## config.mk

```make
export PLATFORM = asap7
export DESIGN_NAME = lns_mul_stage
export DESIGN_NICKNAME = d
export VERILOG_FILES = /design/src/rtl/lns_pkg.sv /design/src/rtl/lns_sat_pack.sv /design/src/rtl/lns_mul_stage.sv
export SDC_FILE = /design/constraint.sdc
export NUM_CORES = 1
export LEC_CHECK = 0
export BUFFER_PORTS_ARGS = -buffer_cell BUFx2_ASAP7_75t_R
export CAP_MARGIN = 20
export CORE_MARGIN = 1
export CORE_UTILIZATION = 50
export CORNER = BC
export DETAILED_ROUTE_END_ITERATION = 10
export PLACE_DENSITY = 0.78
export SYNTH_ARGS = -nofsm -noshare
export SYNTH_HDL_FRONTEND = slang
export SYNTH_SLANG_ARGS = --single-unit
```

## constraint.sdc

```tcl
# times in ps, capacitances in fF
create_clock -name clk -period 297 [get_ports clk]
set_input_delay 59.4 -clock clk [delete_from_list [all_inputs] [get_ports clk]]
set_output_delay 59.4 -clock clk [all_outputs]
set_load 0.5 [all_outputs]
```

## src/rtl/lns_pkg.sv

```systemverilog
// -----------------------------------------------------------------------------
// lns_pkg
// Shared definitions for the 12-bit LNS datapath (multiply stage and adder).
//   LNS word: [11] sign (1 = negative), [10:0] two's-complement log2 magnitude
//   in Q4.7 (128 = 1.0). A log field of 11'h400 encodes zero.
// -----------------------------------------------------------------------------
package lns_pkg;

   localparam int LNS_W  = 12;
   localparam int LOG_W  = 11;
   localparam int FRAC_W = 7;

   typedef struct packed {
      logic             sgn;
      logic [LOG_W-1:0] log;
   } lns_t;

   localparam lns_t LNS_ZERO = 12'h400;
   localparam int   LOG_MAX  = 1023;
   localparam int   LOG_MIN  = -1024;

   // True when the log field carries the zero code, whatever the sign bit.
   function automatic logic lns_is_zero(input lns_t v);
      return (v.log == 11'h400);
   endfunction

endpackage : lns_pkg

```

## src/rtl/lns_sat_pack.sv

```systemverilog
// -----------------------------------------------------------------------------
// lns_sat_pack
// Combinational pack/saturate of a log-domain product.
//   i_sgn     : product sign
//   i_sum     : 12-bit signed sum of the two operand log fields
//   i_zero    : at least one operand was zero
//   o_x       : packed LNS product
//   o_sat_evt : product overflowed or underflowed the log range
// -----------------------------------------------------------------------------
module lns_sat_pack
   import lns_pkg::*;
(
   input  logic                    i_sgn,
   input  logic signed [LNS_W-1:0] i_sum,
   input  logic                    i_zero,
   output lns_t                    o_x,
   output logic                    o_sat_evt
);

   localparam logic signed [LNS_W-1:0] SUM_MAX = LNS_W'(LOG_MAX);
   localparam logic signed [LNS_W-1:0] SUM_MIN = LNS_W'(LOG_MIN);

   // Priority selection: zero operand, overflow, underflow, exact minimum, in range.
   always_comb begin
      o_x       = LNS_ZERO;
      o_sat_evt = 1'b0;
      if (i_zero) begin
         o_x       = LNS_ZERO;
         o_sat_evt = 1'b0;
      end else if (i_sum > SUM_MAX) begin
         o_x       = '{sgn: i_sgn, log: 11'd1023};
         o_sat_evt = 1'b1;
      end else if (i_sum < SUM_MIN) begin
         o_x       = LNS_ZERO;
         o_sat_evt = 1'b1;
      end else if (i_sum == SUM_MIN) begin
         // -1024 is the zero code itself, so it collapses to zero without counting.
         o_x       = LNS_ZERO;
         o_sat_evt = 1'b0;
      end else begin
         o_x       = '{sgn: i_sgn, log: i_sum[LOG_W-1:0]};
         o_sat_evt = 1'b0;
      end
   end

endmodule : lns_sat_pack

```

## src/rtl/lns_mul_stage.sv

```systemverilog
// -----------------------------------------------------------------------------
// lns_mul_stage
// Two-stage valid/ready LNS multiply front end. Forms a*b by log addition with
// saturation and forwards c aligned with the product.
//   clk, rst            : clock, synchronous active-high reset
//   in_valid/in_ready   : operand triple handshake (in_ready is combinational
//                         from out_ready)
//   a_in, b_in, c_in    : LNS operands; c is passed through unmodified
//   out_valid/out_ready : result handshake
//   x_out, y_out        : product and aligned addend, registered
//   sat_cnt, sat_clr    : saturating count of saturated products, and its clear
// -----------------------------------------------------------------------------
module lns_mul_stage
   import lns_pkg::*;
#(
   parameter int CNT_W = 16
) (
   input  logic             clk,
   input  logic             rst,
   input  logic             in_valid,
   output logic             in_ready,
   input  logic [LNS_W-1:0] a_in,
   input  logic [LNS_W-1:0] b_in,
   input  logic [LNS_W-1:0] c_in,
   output logic             out_valid,
   input  logic             out_ready,
   output logic [LNS_W-1:0] x_out,
   output logic [LNS_W-1:0] y_out,
   output logic [CNT_W-1:0] sat_cnt,
   input  logic             sat_clr
);

   lns_t w_a;
   lns_t w_b;
   logic w_s2_en;
   logic w_s1_en;
   logic signed [LNS_W-1:0] w_sum;
   lns_t w_x;
   logic w_sat_evt;

   // Stage 1 registers
   logic                    r_s1_valid;
   logic                    r_s1_sgn;
   logic signed [LNS_W-1:0] r_s1_sum;
   logic                    r_s1_zero;
   logic [LNS_W-1:0]        r_s1_c;

   // Output registers
   logic             r_out_valid;
   logic [LNS_W-1:0] r_x;
   logic [LNS_W-1:0] r_y;
   logic [CNT_W-1:0] r_sat_cnt;

   assign w_a = lns_t'(a_in);
   assign w_b = lns_t'(b_in);

   // An empty stage always loads, so bubbles collapse.
   assign w_s2_en  = !r_out_valid || out_ready;
   assign w_s1_en  = !r_s1_valid || w_s2_en;
   assign in_ready = w_s1_en;

   // Sign-extend each log field to 12 bits so the sum cannot wrap.
   assign w_sum = $signed({w_a.log[LOG_W-1], w_a.log}) + $signed({w_b.log[LOG_W-1], w_b.log});

   lns_sat_pack u_sat_pack (
      .i_sgn     (r_s1_sgn),
      .i_sum     (r_s1_sum),
      .i_zero    (r_s1_zero),
      .o_x       (w_x),
      .o_sat_evt (w_sat_evt)
   );

   // Stage 1: capture sign, log sum, zero flag and addend.
   always_ff @(posedge clk) begin
      if (rst) begin
         r_s1_valid <= 1'b0;
         r_s1_sgn   <= 1'b0;
         r_s1_sum   <= 12'sd0;
         r_s1_zero  <= 1'b0;
         r_s1_c     <= LNS_ZERO;
      end else if (w_s1_en) begin
         r_s1_valid <= in_valid;
         if (in_valid) begin
            r_s1_sgn  <= w_a.sgn ^ w_b.sgn;
            r_s1_sum  <= w_sum;
            r_s1_zero <= lns_is_zero(w_a) || lns_is_zero(w_b);
            r_s1_c    <= c_in;
         end
      end
   end

   // Stage 2: load packed product and aligned addend; hold while stalled.
   always_ff @(posedge clk) begin
      if (rst) begin
         r_out_valid <= 1'b0;
         r_x         <= LNS_ZERO;
         r_y         <= LNS_ZERO;
      end else if (w_s2_en) begin
         r_out_valid <= r_s1_valid;
         if (r_s1_valid) begin
            r_x <= w_x;
            r_y <= r_s1_c;
         end
      end
   end

   // Saturation counter: counts only when a saturated result is actually loaded.
   always_ff @(posedge clk) begin
      if (rst) begin
         r_sat_cnt <= '0;
      end else if (sat_clr) begin
         r_sat_cnt <= '0;
      end else if (w_s2_en && r_s1_valid && w_sat_evt && (r_sat_cnt != {CNT_W{1'b1}})) begin
         r_sat_cnt <= r_sat_cnt + {{(CNT_W-1){1'b0}}, 1'b1};
      end
   end

   assign out_valid = r_out_valid;
   assign x_out     = r_x;
   assign y_out     = r_y;
   assign sat_cnt   = r_sat_cnt;

endmodule : lns_mul_stage

```

==> results of run 1 <==
synthesized netlist by cell type:
cell type / n / area (sq um)
MAJx2: 3 / 0.394
AND4x1: 2 / 0.204
AND3x1: 10 / 0.875
AND5x1: 4 / 0.467
AND2x4: 1 / 0.146
XOR2x2: 8 / 1.28
OR5x1: 5 / 0.583
BUFx2: 15 / 1.09
AO21x1: 16 / 1.40
DFFHQNx1: 68 / 19.8
OA211x2: 37 / 4.32
OR3x2: 1 / 0.102
NAND2x1: 43 / 3.76
XNOR2x1: 3 / 0.525
XNOR2x2: 12 / 1.92
NOR2x1: 18 / 1.57
OA21x2: 5 / 0.510
AO222x2: 3 / 0.525
OR2x2: 5 / 0.437
OA222x2: 8 / 1.40
OA22x2: 1 / 0.146
AO211x2: 1 / 0.233
AND2x2: 9 / 0.787
AOI21x1: 2 / 0.233
NOR3x1: 2 / 0.321
FAx1: 2 / 0.408
INVx1: 60 / 2.62
BUFx3: 2 / 0.175
AO22x1: 3 / 0.394
OR3x1: 9 / 0.787
OAI21x1: 5 / 0.583
AOI211x1: 2 / 0.350
OR4x2: 3 / 0.350
AO221x1: 4 / 0.583
OR4x1: 6 / 0.612
flip-flops by register name, summed over array words and instances (netlist names):
register    count
x_out          12
out_valid       1
r_s1_c         12
r_s1_sgn        1
y_out          12
r_s1_zero       1
r_s1_valid      1
r_s1_sum       12
sat_cnt        16
stage by stage:
| step | TNS, ps | cell area [sq um] | instances | util | hold WS (ps) |
|---|---|---|---|---|---|
| floorplan | -17.0 | 50.0 | 378 | - | 41.0 |
| global placement | -39.1 | 58.2 | 530 | 0.603 | 43.1 |
| detailed placement | -41.8 | 58.2 | 530 | 0.603 | 43.4 |
| CTS | 0 | 59.8 | 544 | 0.619 | 30.3 |
| global route | 0 | 59.8 | 544 | 0.619 | 27.7 |
| finish | 0 | 59.8 | 544 | 0.619 | 31.7 |
power breakdown:
part	internal [mW]	switching (mW)	total [mW]
Sequential	0.368	0.0144	0.382
Combinational	0.0845	0.0673	0.152
Clock	0.120	0.115	0.236
metal layers:
layer | GRT usage | up-vias | wire [microns]
M1 | - | 1478 | -
M2 | 0.160 | 1882 | 355
M3 | 0.154 | 169 | 436
M4 | 0.0296 | 49 | 74
M5 | 0.0356 | 0 | 45
M6 | 0 | 0 | 0
M7 | 0 | - | 0
cell type report:
cell class | count | area [sq um] | area share
Tap cell | 72 | 2.10 | 0.0351
Multi-Input combinational cell | 233 | 26.3 | 0.440
Clock buffer | 14 | 1.55 | 0.0259
Inverter | 60 | 2.62 | 0.0439
Sequential cell | 68 | 19.8 | 0.332
Timing Repair Buffer | 97 | 7.41 | 0.124
cells in the final DEF (no fill, tap or decap), drive strengths merged, types with 3 or more instances in the layout:
cell / instances
AND2: 10
AND3: 10
AND5: 4
AO21: 16
AO22: 3
AO221: 4
AO222: 3
BUF: 111
DFFHQN: 68
INV: 60
MAJ: 3
NAND2: 43
NOR2: 18
OA21: 5
OA211: 37
OA222: 8
OAI21: 5
OR2: 5
OR3: 10
OR4: 9
OR5: 5
XNOR2: 15
XOR2: 8
worst max path at each step:
stage / to / slack [ps] / cells after the start
5_1_grt: r_s1_sum[10] / 14 / 12
3_3_place_gp: r_s1_sum[10] / -32 / 12
3_5_place_dp: r_s1_sum[10] / -34 / 12
2_1_floorplan: r_s1_sum[10] / -17 / 11
4_1_cts: r_s1_sum[10] / 19 / 12
6_report: r_s1_sum[10] / 18 / 12
kinds of logic (layout without fill, tap and decap cells):
| family | Yosys count | count (layout) |
|---|---|---|
| simple gates | 118 | 118 |
| buf+inv | 77 | 171 |
| xor+xnor | 23 | 23 |
| flops | 68 | 68 |
| compound gates | 87 | 87 |
| fa+ha+maj | 5 | 5 |
==> metrics.md, run 1 <==
| Metric | Value |
|---|---|
| Clock-pin slew on the worst setup and hold paths | `24 ps` |
| Congestion Overflow GR | `0` |
| Period utilisation layout | `0.938` |
| Post-synthesis compound-gate area fraction | `0.214` |
| Post-synthesis register bit count | `68` |
| RePlAce Congestion | `0.521` |
| Worst Hold Depth | `2` |
| Vias | `3578` |
| WP data required | `between 300 and 400 ps` |
| Crit-path max cell delay | `34 ps` |
| Die Span Y | `12.0 microns` |
| IO Count | `83` |
| Gate Count Post-Synth | `378` |
| Syn avg cell area | `0.132 sq um` |
| First-pass GRT wire length | `between 1 and 1.5 mm` |
| Die area | `144 sq um` |
| Vias per cell | `6.58` |
| # rows | `36` |
| Max clock buf depth | `2` |
| Simple-Gate Fraction of Synth Area | `0.220` |
| Crit end category | `flip-flop` |
| Layout net count | `512` |
| RSZ-0062 raised after global routing | `false` |
| Vias in the first global route | `3448` |
| Pin count of the biggest net entering global routing | `33` |
| WL per Instance | `1.67 microns` |
| Syn nets | `~420` |
| Peak VDD IR | `5.02 mV` |
| Share of cells above drive strength 1 | `0.441` |
| Hold path startpoint | `c_in[3]` |
| Fin. Hold Viols | `0` |
| Post-synthesis sequential area ratio | `0.397` |
| Crit. Startpoint | `a_in[0]` |
| Hold EP | `r_s1_c[3]` |
| Count of final setup violators | `0` |
| Pleak | `37.1 nW` |
| DR pass1 iterations | `3` |
| Power Total | `770 uW` |
| R2R depth | `6` |
| Power Dens Cells | `~13000 nW/um^2` |
| Num CTS Buffers | `9` |
| Yosys warns | `1` |
| Worst skew pair latency | `around 45 ps` |
| Worst setup SP type | `primary input` |
| I/O Buffers | `82` |
| H-Tree Depth | `3` |
| Post-Route WL | `911 microns` |
| Pre-CTS setup slack | `-33.6 ps` |
| CORE AREA | `96.6 sq um` |
| Max_slew headroom | `0.703` |
| Reg2reg end | `sat_cnt[14]` |
| Root buf cell | `BUFx2` |
| FF-to-FF Start | `sat_cnt[0]` |
| PnR worst setup slack | `18.3 ps` |
| Synthesized area | `49.9 sq um` |
| Fillers | `529` |
| Final ANT Viol Nets | `0` |
| Worst Skew | `3.77 ps` |
| CP top delay family | `compound AO/OA/AOI/OAI gates` |
| Worst Max-Slew Pin Slew | `~95 ps` |
| Initial Util | `0.517` |
| Iter 0 DRT Violations | `126` |
| Ant diodes | `0` |
| Flop2flop setup slack | `71 ps` |
| Post-DP HPWL | `715 microns` |
| Final Max Tran Viols | `0` |
| Post-layout min period | `~280 ps` |
| CP Cell Sequence | `BUFx2 -> AND2x4 -> FAx1 -> INVx1 -> OA22x2 -> AO221x1 -> AO222x2 -> AO222x2 -> OA211x2 -> FAx1 -> NAND2x1 -> OA211x2` |
| XOR/XNOR share of the synthesized area | `0.0747` |
| Main combinational cell family by area after synthesis | `simple AND/OR/NAND/NOR gates` |
| Layout overhead on the synthesized area | `19.7%` |
| Cts repair resizes | `0` |
| CP max FO | `2` |
| DRC Markers | `0` |
| Worst Path Buf+Inv | `2` |
| Max Cap Violations | `0` |
| Setup CP Type | `primary input to flip-flop` |
| Die width | `12.0 microns` |
| Outcome | `complete, no violations` |
| Adder-cell share of the synthesized area | `0.0161` |
| Postcts setup bufs | `0` |
| Hold/Removal Path Class | `primary input to flip-flop` |
| Total track usage | `0.0775` |
| Clock tree sinks | `68` |
| Hold_buf cts | `0` |
| Slowest CP cell | `FAx1` |
| Netlist cell types | `35` |
| Arr. time, crit path | `315 ps` |
| Peak Freq | `3590 MHz` |
| TritonCTS clock tree | `built` |
Power figures use the tool's default switching activity.
==> run 2, diff against run 1 <==
--- a/config.mk
+++ b/config.mk
@@ -5,10 +5,11 @@
 export SDC_FILE = /design/constraint.sdc
 export NUM_CORES = 1
 export LEC_CHECK = 0
+export ABC_AREA = 1
 export BUFFER_PORTS_ARGS = -buffer_cell BUFx2_ASAP7_75t_R
 export CAP_MARGIN = 20
 export CORE_MARGIN = 1
-export CORE_UTILIZATION = 50
+export CORE_UTILIZATION = 51
 export CORNER = BC
 export DETAILED_ROUTE_END_ITERATION = 10
 export PLACE_DENSITY = 0.78
==> metrics.md, run 2 <==
| Metric | Value |
|---|---|
| Post-synth top cells | `INVx1, DFFHQNx1, NAND2x1` |
| Pre-CTS setup slack | `33.7 ps (+67.3 ps)` |
| Peak VDD IR | `5.29 mV (+5.4%)` |
| Max clock buf depth | `2 (unchanged)` |
| DRC Markers | `0 (unchanged)` |
| Count leader, synth | `INVx1` |
| CP max FO | `14 (+12)` |
| Congestion Overflow GR | `0 (unchanged)` |
| Ant diodes | `0 (unchanged)` |
| Worst Hold Depth | `2 (unchanged)` |
| Worst Skew | `4.74 ps (+0.967 ps)` |
| Final ANT Viol Nets | `0 (unchanged)` |
| Post-layout min period | `234 ps (-44.7 ps)` |
| RSZ-0062 raised after global routing | `false` |
| Most used cells in the layout excluding fill and tap cells | `BUFx2, INVx1, DFFHQNx1, NAND2x1, AOI21x1` |
| Hold_buf cts | `0 (unchanged)` |
| FF-to-FF Start | `sat_cnt[0]` |
| PnR worst setup slack | `63.1 ps (+44.7 ps)` |
| Cell taking the most area after synthesis | `DFFHQNx1` |
| Layout net count | `564 (+10%)` |
| Top_reg_cell synth | `DFFHQNx1` |
| Cell Area, Placed | `62.4 sq um (+7.2%)` |
| Pleak | `38.4 nW (+3.5%)` |
| Iter 0 DRT Violations | `29 (-77%)` |
| Power Dens Cells | `12900 nW/um^2 (+0.24%)` |
| Vias in the first global route | `3837 (+11%)` |
| Die Span Y | `12.4 microns (+3.5%)` |
| Max_slew headroom | `0.563 (-0.140)` |
| Clock tree sinks | `68 (unchanged)` |
| Power Total | `838 uW (+8.9%)` |
| Postcts setup bufs | `0 (unchanged)` |
| DR pass1 iterations | `4 (+1)` |
| Max Cap Violations | `0 (unchanged)` |
| Hold EP | `r_s1_valid` |
| Netlist cell types | `33 (-5.7%)` |
| Layout overhead on the synthesized area | `17.5%` |
| Hold/Removal Path Class | `primary input to flip-flop` |
| Die width | `12.4 microns (+3.5%)` |
| Outcome | `complete, no violations` |
| R2R depth | `8 (+2)` |
| IO Count | `83 (unchanged)` |
| Core Util, Final | `0.610 (-0.00863)` |
| Post-DP HPWL | `771 microns (+7.8%)` |
| Setup TNS | `0 ps (unchanged)` |
| Arr. time, crit path | `269 ps (-46 ps)` |
| Root buf cell | `BUFx2` |
| Share of cells above drive strength 1 | `0.361 (-0.0795)` |
| Crit. Startpoint | `sat_cnt[0]` |
| Most common cell after layout, fill and taps aside | `BUFx2` |
| Fin. Hold Viols | `0 (unchanged)` |
| Die area | `154 sq um (+7.0%)` |
| Total track usage | `0.0804 (+0.00292)` |
| Reg2reg end | `sat_cnt[9]` |
| Num CTS Buffers | `9 (unchanged)` |
| Async set or reset register ratio after synthesis | `0 (unchanged)` |
| Final Max Tran Viols | `0 (unchanged)` |
| Post-Route WL | `958 microns (+5.2%)` |
| TritonCTS clock tree | `built` |
| Vias per cell | `6.24 (-5.1%)` |
| Post-route design area | `64.9 sq um (+8.6%)` |
| CORE AREA | `106 sq um (+10%)` |
| Main area contributors after synthesis | `DFFHQNx1, AOI21x1, NAND2x1` |
| Syn avg cell area | `0.126 sq um (-5.0%)` |
| WL per Instance | `1.59 microns (-5.0%)` |
| Yosys top cell area share | `0.359 (-0.0381)` |
| Syn nets | `483 (+15%)` |
| Gate Count Post-Synth | `440 (+16%)` |
| Max reg flops | `16 (unchanged)` |
| RePlAce Congestion | `0.529 (+1.4%)` |
| Yosys warns | `1 (unchanged)` |
| Peak Freq | `4270 MHz (+19%)` |
| Crit end category | `flip-flop` |
| WP data required | `332 ps (-2 ps)` |
| Hold path startpoint | `in_valid` |
| Setup CP Type | `flip-flop to flip-flop` |
| First-pass GRT wire length | `1.64 mm (+9.2%)` |
| Final cell count without fillers | `602 (+11%)` |
| Pin count of the biggest net entering global routing | `31 (-6.1%)` |
| Period utilisation layout | `0.788 (-0.151)` |
| # rows | `38 (+5.6%)` |
| Count of final setup violators | `0 (unchanged)` |
| Clock-pin slew on the worst setup and hold paths | `31 ps (+7 ps)` |
| Worst setup SP type | `flip-flop` |
| Worst skew pair latency | `48 ps (+2 ps)` |
| Placed cell count | `586 (+11%)` |
| Worst Max-Slew Pin Slew | `140 ps (+44.8 ps)` |
| Post-synthesis register bit count | `68 (unchanged)` |
| H-Tree Depth | `3 (unchanged)` |
| I/O Buffers | `82 (unchanged)` |
| Initial Util | `0.519 (+0.00226)` |
| Hold Slack | `25.9 ps (-5.81 ps)` |
| Cts repair resizes | `0 (unchanged)` |
| Post-synthesis sequential area ratio | `0.359 (-0.0381)` |
| Vias | `3758 (+5.0%)` |
| Synthesized area | `55.2 sq um (+11%)` |
| Flop2flop setup slack | `63 ps (-7 ps)` |
[run 2: worst max-delay path, stage by stage, from the launching register on]
cell,delay (ps)
DFFHQNx1,57
NOR2x2,18
NAND2x2,19
NOR2x2,18
NAND3x2,15
NOR2x2,11
AOI21x1,51
NAND2x1,14
AOI21x1,11
[run 2: logic make-up after synthesis]
logic type	synth area share
fa+ha+maj	0.00739
flops	0.359
xor+xnor	0.0697
buf+inv	0.0879
compound gates	0.248
simple gates	0.228
[run 2: layout make-up]
| class | count | area (sq um) |
|---|---|---|
| clock buffer | 11 | 1.53 |
| clock inverter | 5 | 0.948 |
| fill | 625 | 41.5 |
| inverter | 78 | 3.51 |
| multi-input combinational | 278 | 30.6 |
| sequential | 68 | 19.8 |
| tap | 76 | 2.22 |
| timing repair buffer | 86 | 6.33 |
[run 2: layer usage]
layer,vias to the layer above,routed length [microns],GRT usage
M3,187,467,0.164
M6,0,0,0
M1,1566,-,-
M5,0,45,0.0313
M4,48,79,0.0316
M2,1957,366,0.167
M7,-,0,0
[run 2: worst max path at each step]
| stage | depth (start not counted) | to |
|---|---|---|
| final | 8 | sat_cnt[9] |
| after global routing | 8 | sat_cnt[9] |
| after CTS | 8 | sat_cnt[2] |
| after detailed placement | 13 | r_s1_sum[10] |
| after global placement | 13 | r_s1_sum[10] |
| after floorplan | 12 | r_s1_sum[10] |
[run 2: report_power, final]
group          total (mW)  internal, mW  leakage (nW)  switching [mW]
Sequential          0.381         0.368          11.0          0.0133
Clock               0.295         0.146          1.74           0.149
Combinational       0.161        0.0787          25.7          0.0828
Total               0.838         0.592          38.4           0.245
==> run 3, diff against run 2 <==
--- a/config.mk
+++ b/config.mk
@@ -5,14 +5,14 @@
 export SDC_FILE = /design/constraint.sdc
 export NUM_CORES = 1
 export LEC_CHECK = 0
-export ABC_AREA = 1
+export ABC_AREA = 0
 export BUFFER_PORTS_ARGS = -buffer_cell BUFx2_ASAP7_75t_R
 export CAP_MARGIN = 20
 export CORE_MARGIN = 1
-export CORE_UTILIZATION = 51
+export CORE_UTILIZATION = 55
 export CORNER = BC
 export DETAILED_ROUTE_END_ITERATION = 10
-export PLACE_DENSITY = 0.78
+export PLACE_DENSITY = 0.81
 export SYNTH_ARGS = -nofsm -noshare
 export SYNTH_HDL_FRONTEND = slang
 export SYNTH_SLANG_ARGS = --single-unit
==> constraint.sdc (replaced) <==
# times in ps, capacitances in fF
create_clock -name clk -period 240 [get_ports clk]
set_input_delay 48 -clock clk [delete_from_list [all_inputs] [get_ports clk]]
set_output_delay 48 -clock clk [all_outputs]
set_load 0.5 [all_outputs]
==> metrics.md, run 3 (synthesis results as in run 1) <==
| Metric | Value |
|---|---|
| CORE AREA | `86.8 sq um (-18%)` |
| Congestion Overflow GR | `0 (unchanged)` |
| RSZ-0062 raised after global routing | `true` |
| First-pass GRT wire length | `1.52 mm (-7.3%)` |
| Worst Hold Depth | `3 (+1)` |
| Flop2flop setup slack | `17 ps (-46 ps)` |
| Comb power frac | `0.218 (+0.025)` |
| Most common cell after layout, fill and taps aside | `BUFx2` |
| I/O Buffers | `82 (unchanged)` |
| Setup TNS | `-23.4 ps (-23.4 ps)` |
| Arr. time, crit path | `300 ps (+31 ps)` |
| Power Total | `909 uW (+8.5%)` |
| Failing checks | `negative setup slack` |
| Post-Route WL | `901 microns (-5.9%)` |
| Initial Util | `0.576 (+0.0563)` |
| Period utilisation layout | `1.10` |
| Worst skew pair latency | `46 ps (about the same)` |
| Iter 0 DRT Violations | `71 (+140%)` |
| Setup CP Type | `primary input to flip-flop` |
| # rows | `34 (-11%)` |
| Clock tree sinks | `68 (unchanged)` |
| Power Dens Cells | `14800 nW/um^2 (+15%)` |
| Share of cells above drive strength 1 | `0.467 (+0.105)` |
| Vias in the first global route | `3573 (-6.9%)` |
| H-Tree Depth | `3 (unchanged)` |
| Peak Freq | `3800 MHz` |
| Final ANT Viol Nets | `0 (unchanged)` |
| Max_slew headroom | `0.760 (+0.196)` |
| Pre-CTS setup slack | `-80.0 ps (-114 ps)` |
| Pint | `643 uW (+8.6%)` |
| Crit end category | `flip-flop` |
| Vias | `3686 (-1.9%)` |
| Peak VDD IR | `4.33 mV (-18%)` |
| Clock network fraction of design power | `0.261 (-0.091)` |
| Footprint of the multi-input gates | `26.3 sq um (-14%)` |
| Hold/Removal Path Class | `primary input to flip-flop` |
| Total track usage | `0.0846 (+0.00419)` |
| Die width | `11.5 microns (-7.1%)` |
| Num CTS Buffers | `9 (unchanged)` |
| Count of final setup violators | `1 (+1)` |
| Pin count of the biggest net entering global routing | `26 (-16%)` |
| Post-route design area | `61.3 sq um (-5.5%)` |
| Layout net count | `533 (-5.5%)` |
| Fin. Hold Viols | `0 (unchanged)` |
| Post-DP HPWL | `724 microns (-6.1%)` |
| IO Count | `83 (unchanged)` |
| Pleak | `38.9 nW (+1.3%)` |
| Hold EP | `r_s1_valid` |
| TritonCTS clock tree | `built` |
| Layout overhead on the synthesized area | `22.8%` |
| Hold path startpoint | `in_valid` |
| Reg2reg end | `sat_cnt[14]` |
| PnR worst setup slack | `-23.4 ps (-86.5 ps)` |
| R2R depth | `6 (-2)` |
| Hold_buf cts | `0 (unchanged)` |
| WL per Instance | `1.60 microns (+0.57%)` |
| Reg area | `19.8 sq um (unchanged)` |
| Worst Skew | `4.15 ps (-0.589 ps)` |
| RePlAce Congestion | `0.543 (+2.7%)` |
| Clock-pin slew on the worst setup and hold paths | `25 ps (-6 ps)` |
| Die area | `133 sq um (-14%)` |
| Vias per cell | `6.55 (+4.9%)` |
| Max Cap Violations | `0 (unchanged)` |
| Root buf cell | `BUFx2` |
| Max reg flops | `16 (unchanged)` |
| Worst setup SP type | `primary input` |
| Outcome | `finished with violations` |
| Net Sw Power | `266 uW (+8.4%)` |
| Worst Max-Slew Pin Slew | `77.0 ps (-62.9 ps)` |
| CP max FO | `2 (-12)` |
| Max clock buf depth | `2 (unchanged)` |
| Flop pwr share | `0.521 (+0.066)` |
| Most used cells in the layout excluding fill and tap cells | `BUFx2, DFFHQNx1, INVx1, NAND2x1, OA211x2` |
| Final Max Tran Viols | `0 (unchanged)` |
| Die Span Y | `11.5 microns (-7.1%)` |
| Core Util, Final | `0.707 (+0.0967)` |
| Ant diodes | `0 (unchanged)` |
| WP data required | `277 ps (-55 ps)` |
| FF-to-FF Start | `sat_cnt[6]` |
| DR pass1 iterations | `4 (unchanged)` |
| Fillers | `459 (-27%)` |
| Post-layout min period | `263 ps` |
| Switch share | `0.292 (-0.000395)` |
| Cell Area, Placed | `59.8 sq um (-4.3%)` |
| DRC Markers | `0 (unchanged)` |
-- run 3: cell types whose count changed in the layout (fill, tap and decap cells not counted), moves of 10 or more --
cell and change:
OA211x2 +26, NOR2x1 -10, AOI21x1 -45, NAND2x1 -11, INVx1 -15, BUFx3 +30
OA21x2 -13
-- run 3: critical path: stages --
cell     delay, ps
BUFx6f           9
AND2x4          14
FAx1            20
INVx1           12
OA22x2          22
AO221x1         23
AO222x2         31
AO222x2         28
OA211x2         28
FAx1            34
NAND2x1         10
OA211x2         20
-- run 3: how the worst max path moves through the flow --
stage	start	end	cells after the start	slack, ps
5_1_grt	b_in[0]	r_s1_sum[10]	12	-29
2_1_floorplan	a_in[0]	r_s1_sum[10]	11	-63
3_5_place_dp	a_in[0]	r_s1_sum[10]	12	-80
3_3_place_gp	a_in[0]	r_s1_sum[10]	12	-77
6_report	b_in[0]	r_s1_sum[10]	12	-23
4_1_cts	b_in[0]	r_s1_sum[10]	12	-22
-- run 3: per-stage QoR --
| step | std cells | hold slack, ps |
|---|---|---|
| after floorplan | 378 | 41.0 |
| final | 563 | 19.2 |
| after CTS | 562 | 17.5 |
| after global routing | 563 | 15.3 |
| after detailed placement | 545 | 43.4 |
| after global placement | 545 | 43.2 |
-- run 3: final cells by class --
class | instances | share of cell area
timing repair buffer | 118 | 0.153
multi-input combinational | 233 | 0.428
sequential | 68 | 0.323
clock buffer | 10 | 0.0126
inverter | 60 | 0.0428
tap | 68 | 0.0323
clock inverter | 6 | 0.00761
-- run 3: what timing repair did --
item,CTS,global route
pin swaps,10,4
resized for setup,6,0
setup buffers,1,1
setup endpoints to repair,2,2
-- run 3: per-layer routing --
layer	global-route usage	vias up	wire [microns]
M7	0	-	0
M6	0	0	0
M5	0.0423	0	49
M4	0.0269	46	78
M3	0.164	189	422
M2	0.182	1929	351
M1	-	1522	-
-- run 3: power groups by stage --
stage               clock, mW  sequential, mW  combinational (mW)
floorplan                   0           0.488               0.138
CTS                     0.240           0.473               0.198
global placement            0           0.490               0.194
global route            0.254           0.475               0.207
detailed placement          0           0.490               0.196
finish                  0.238           0.473               0.198
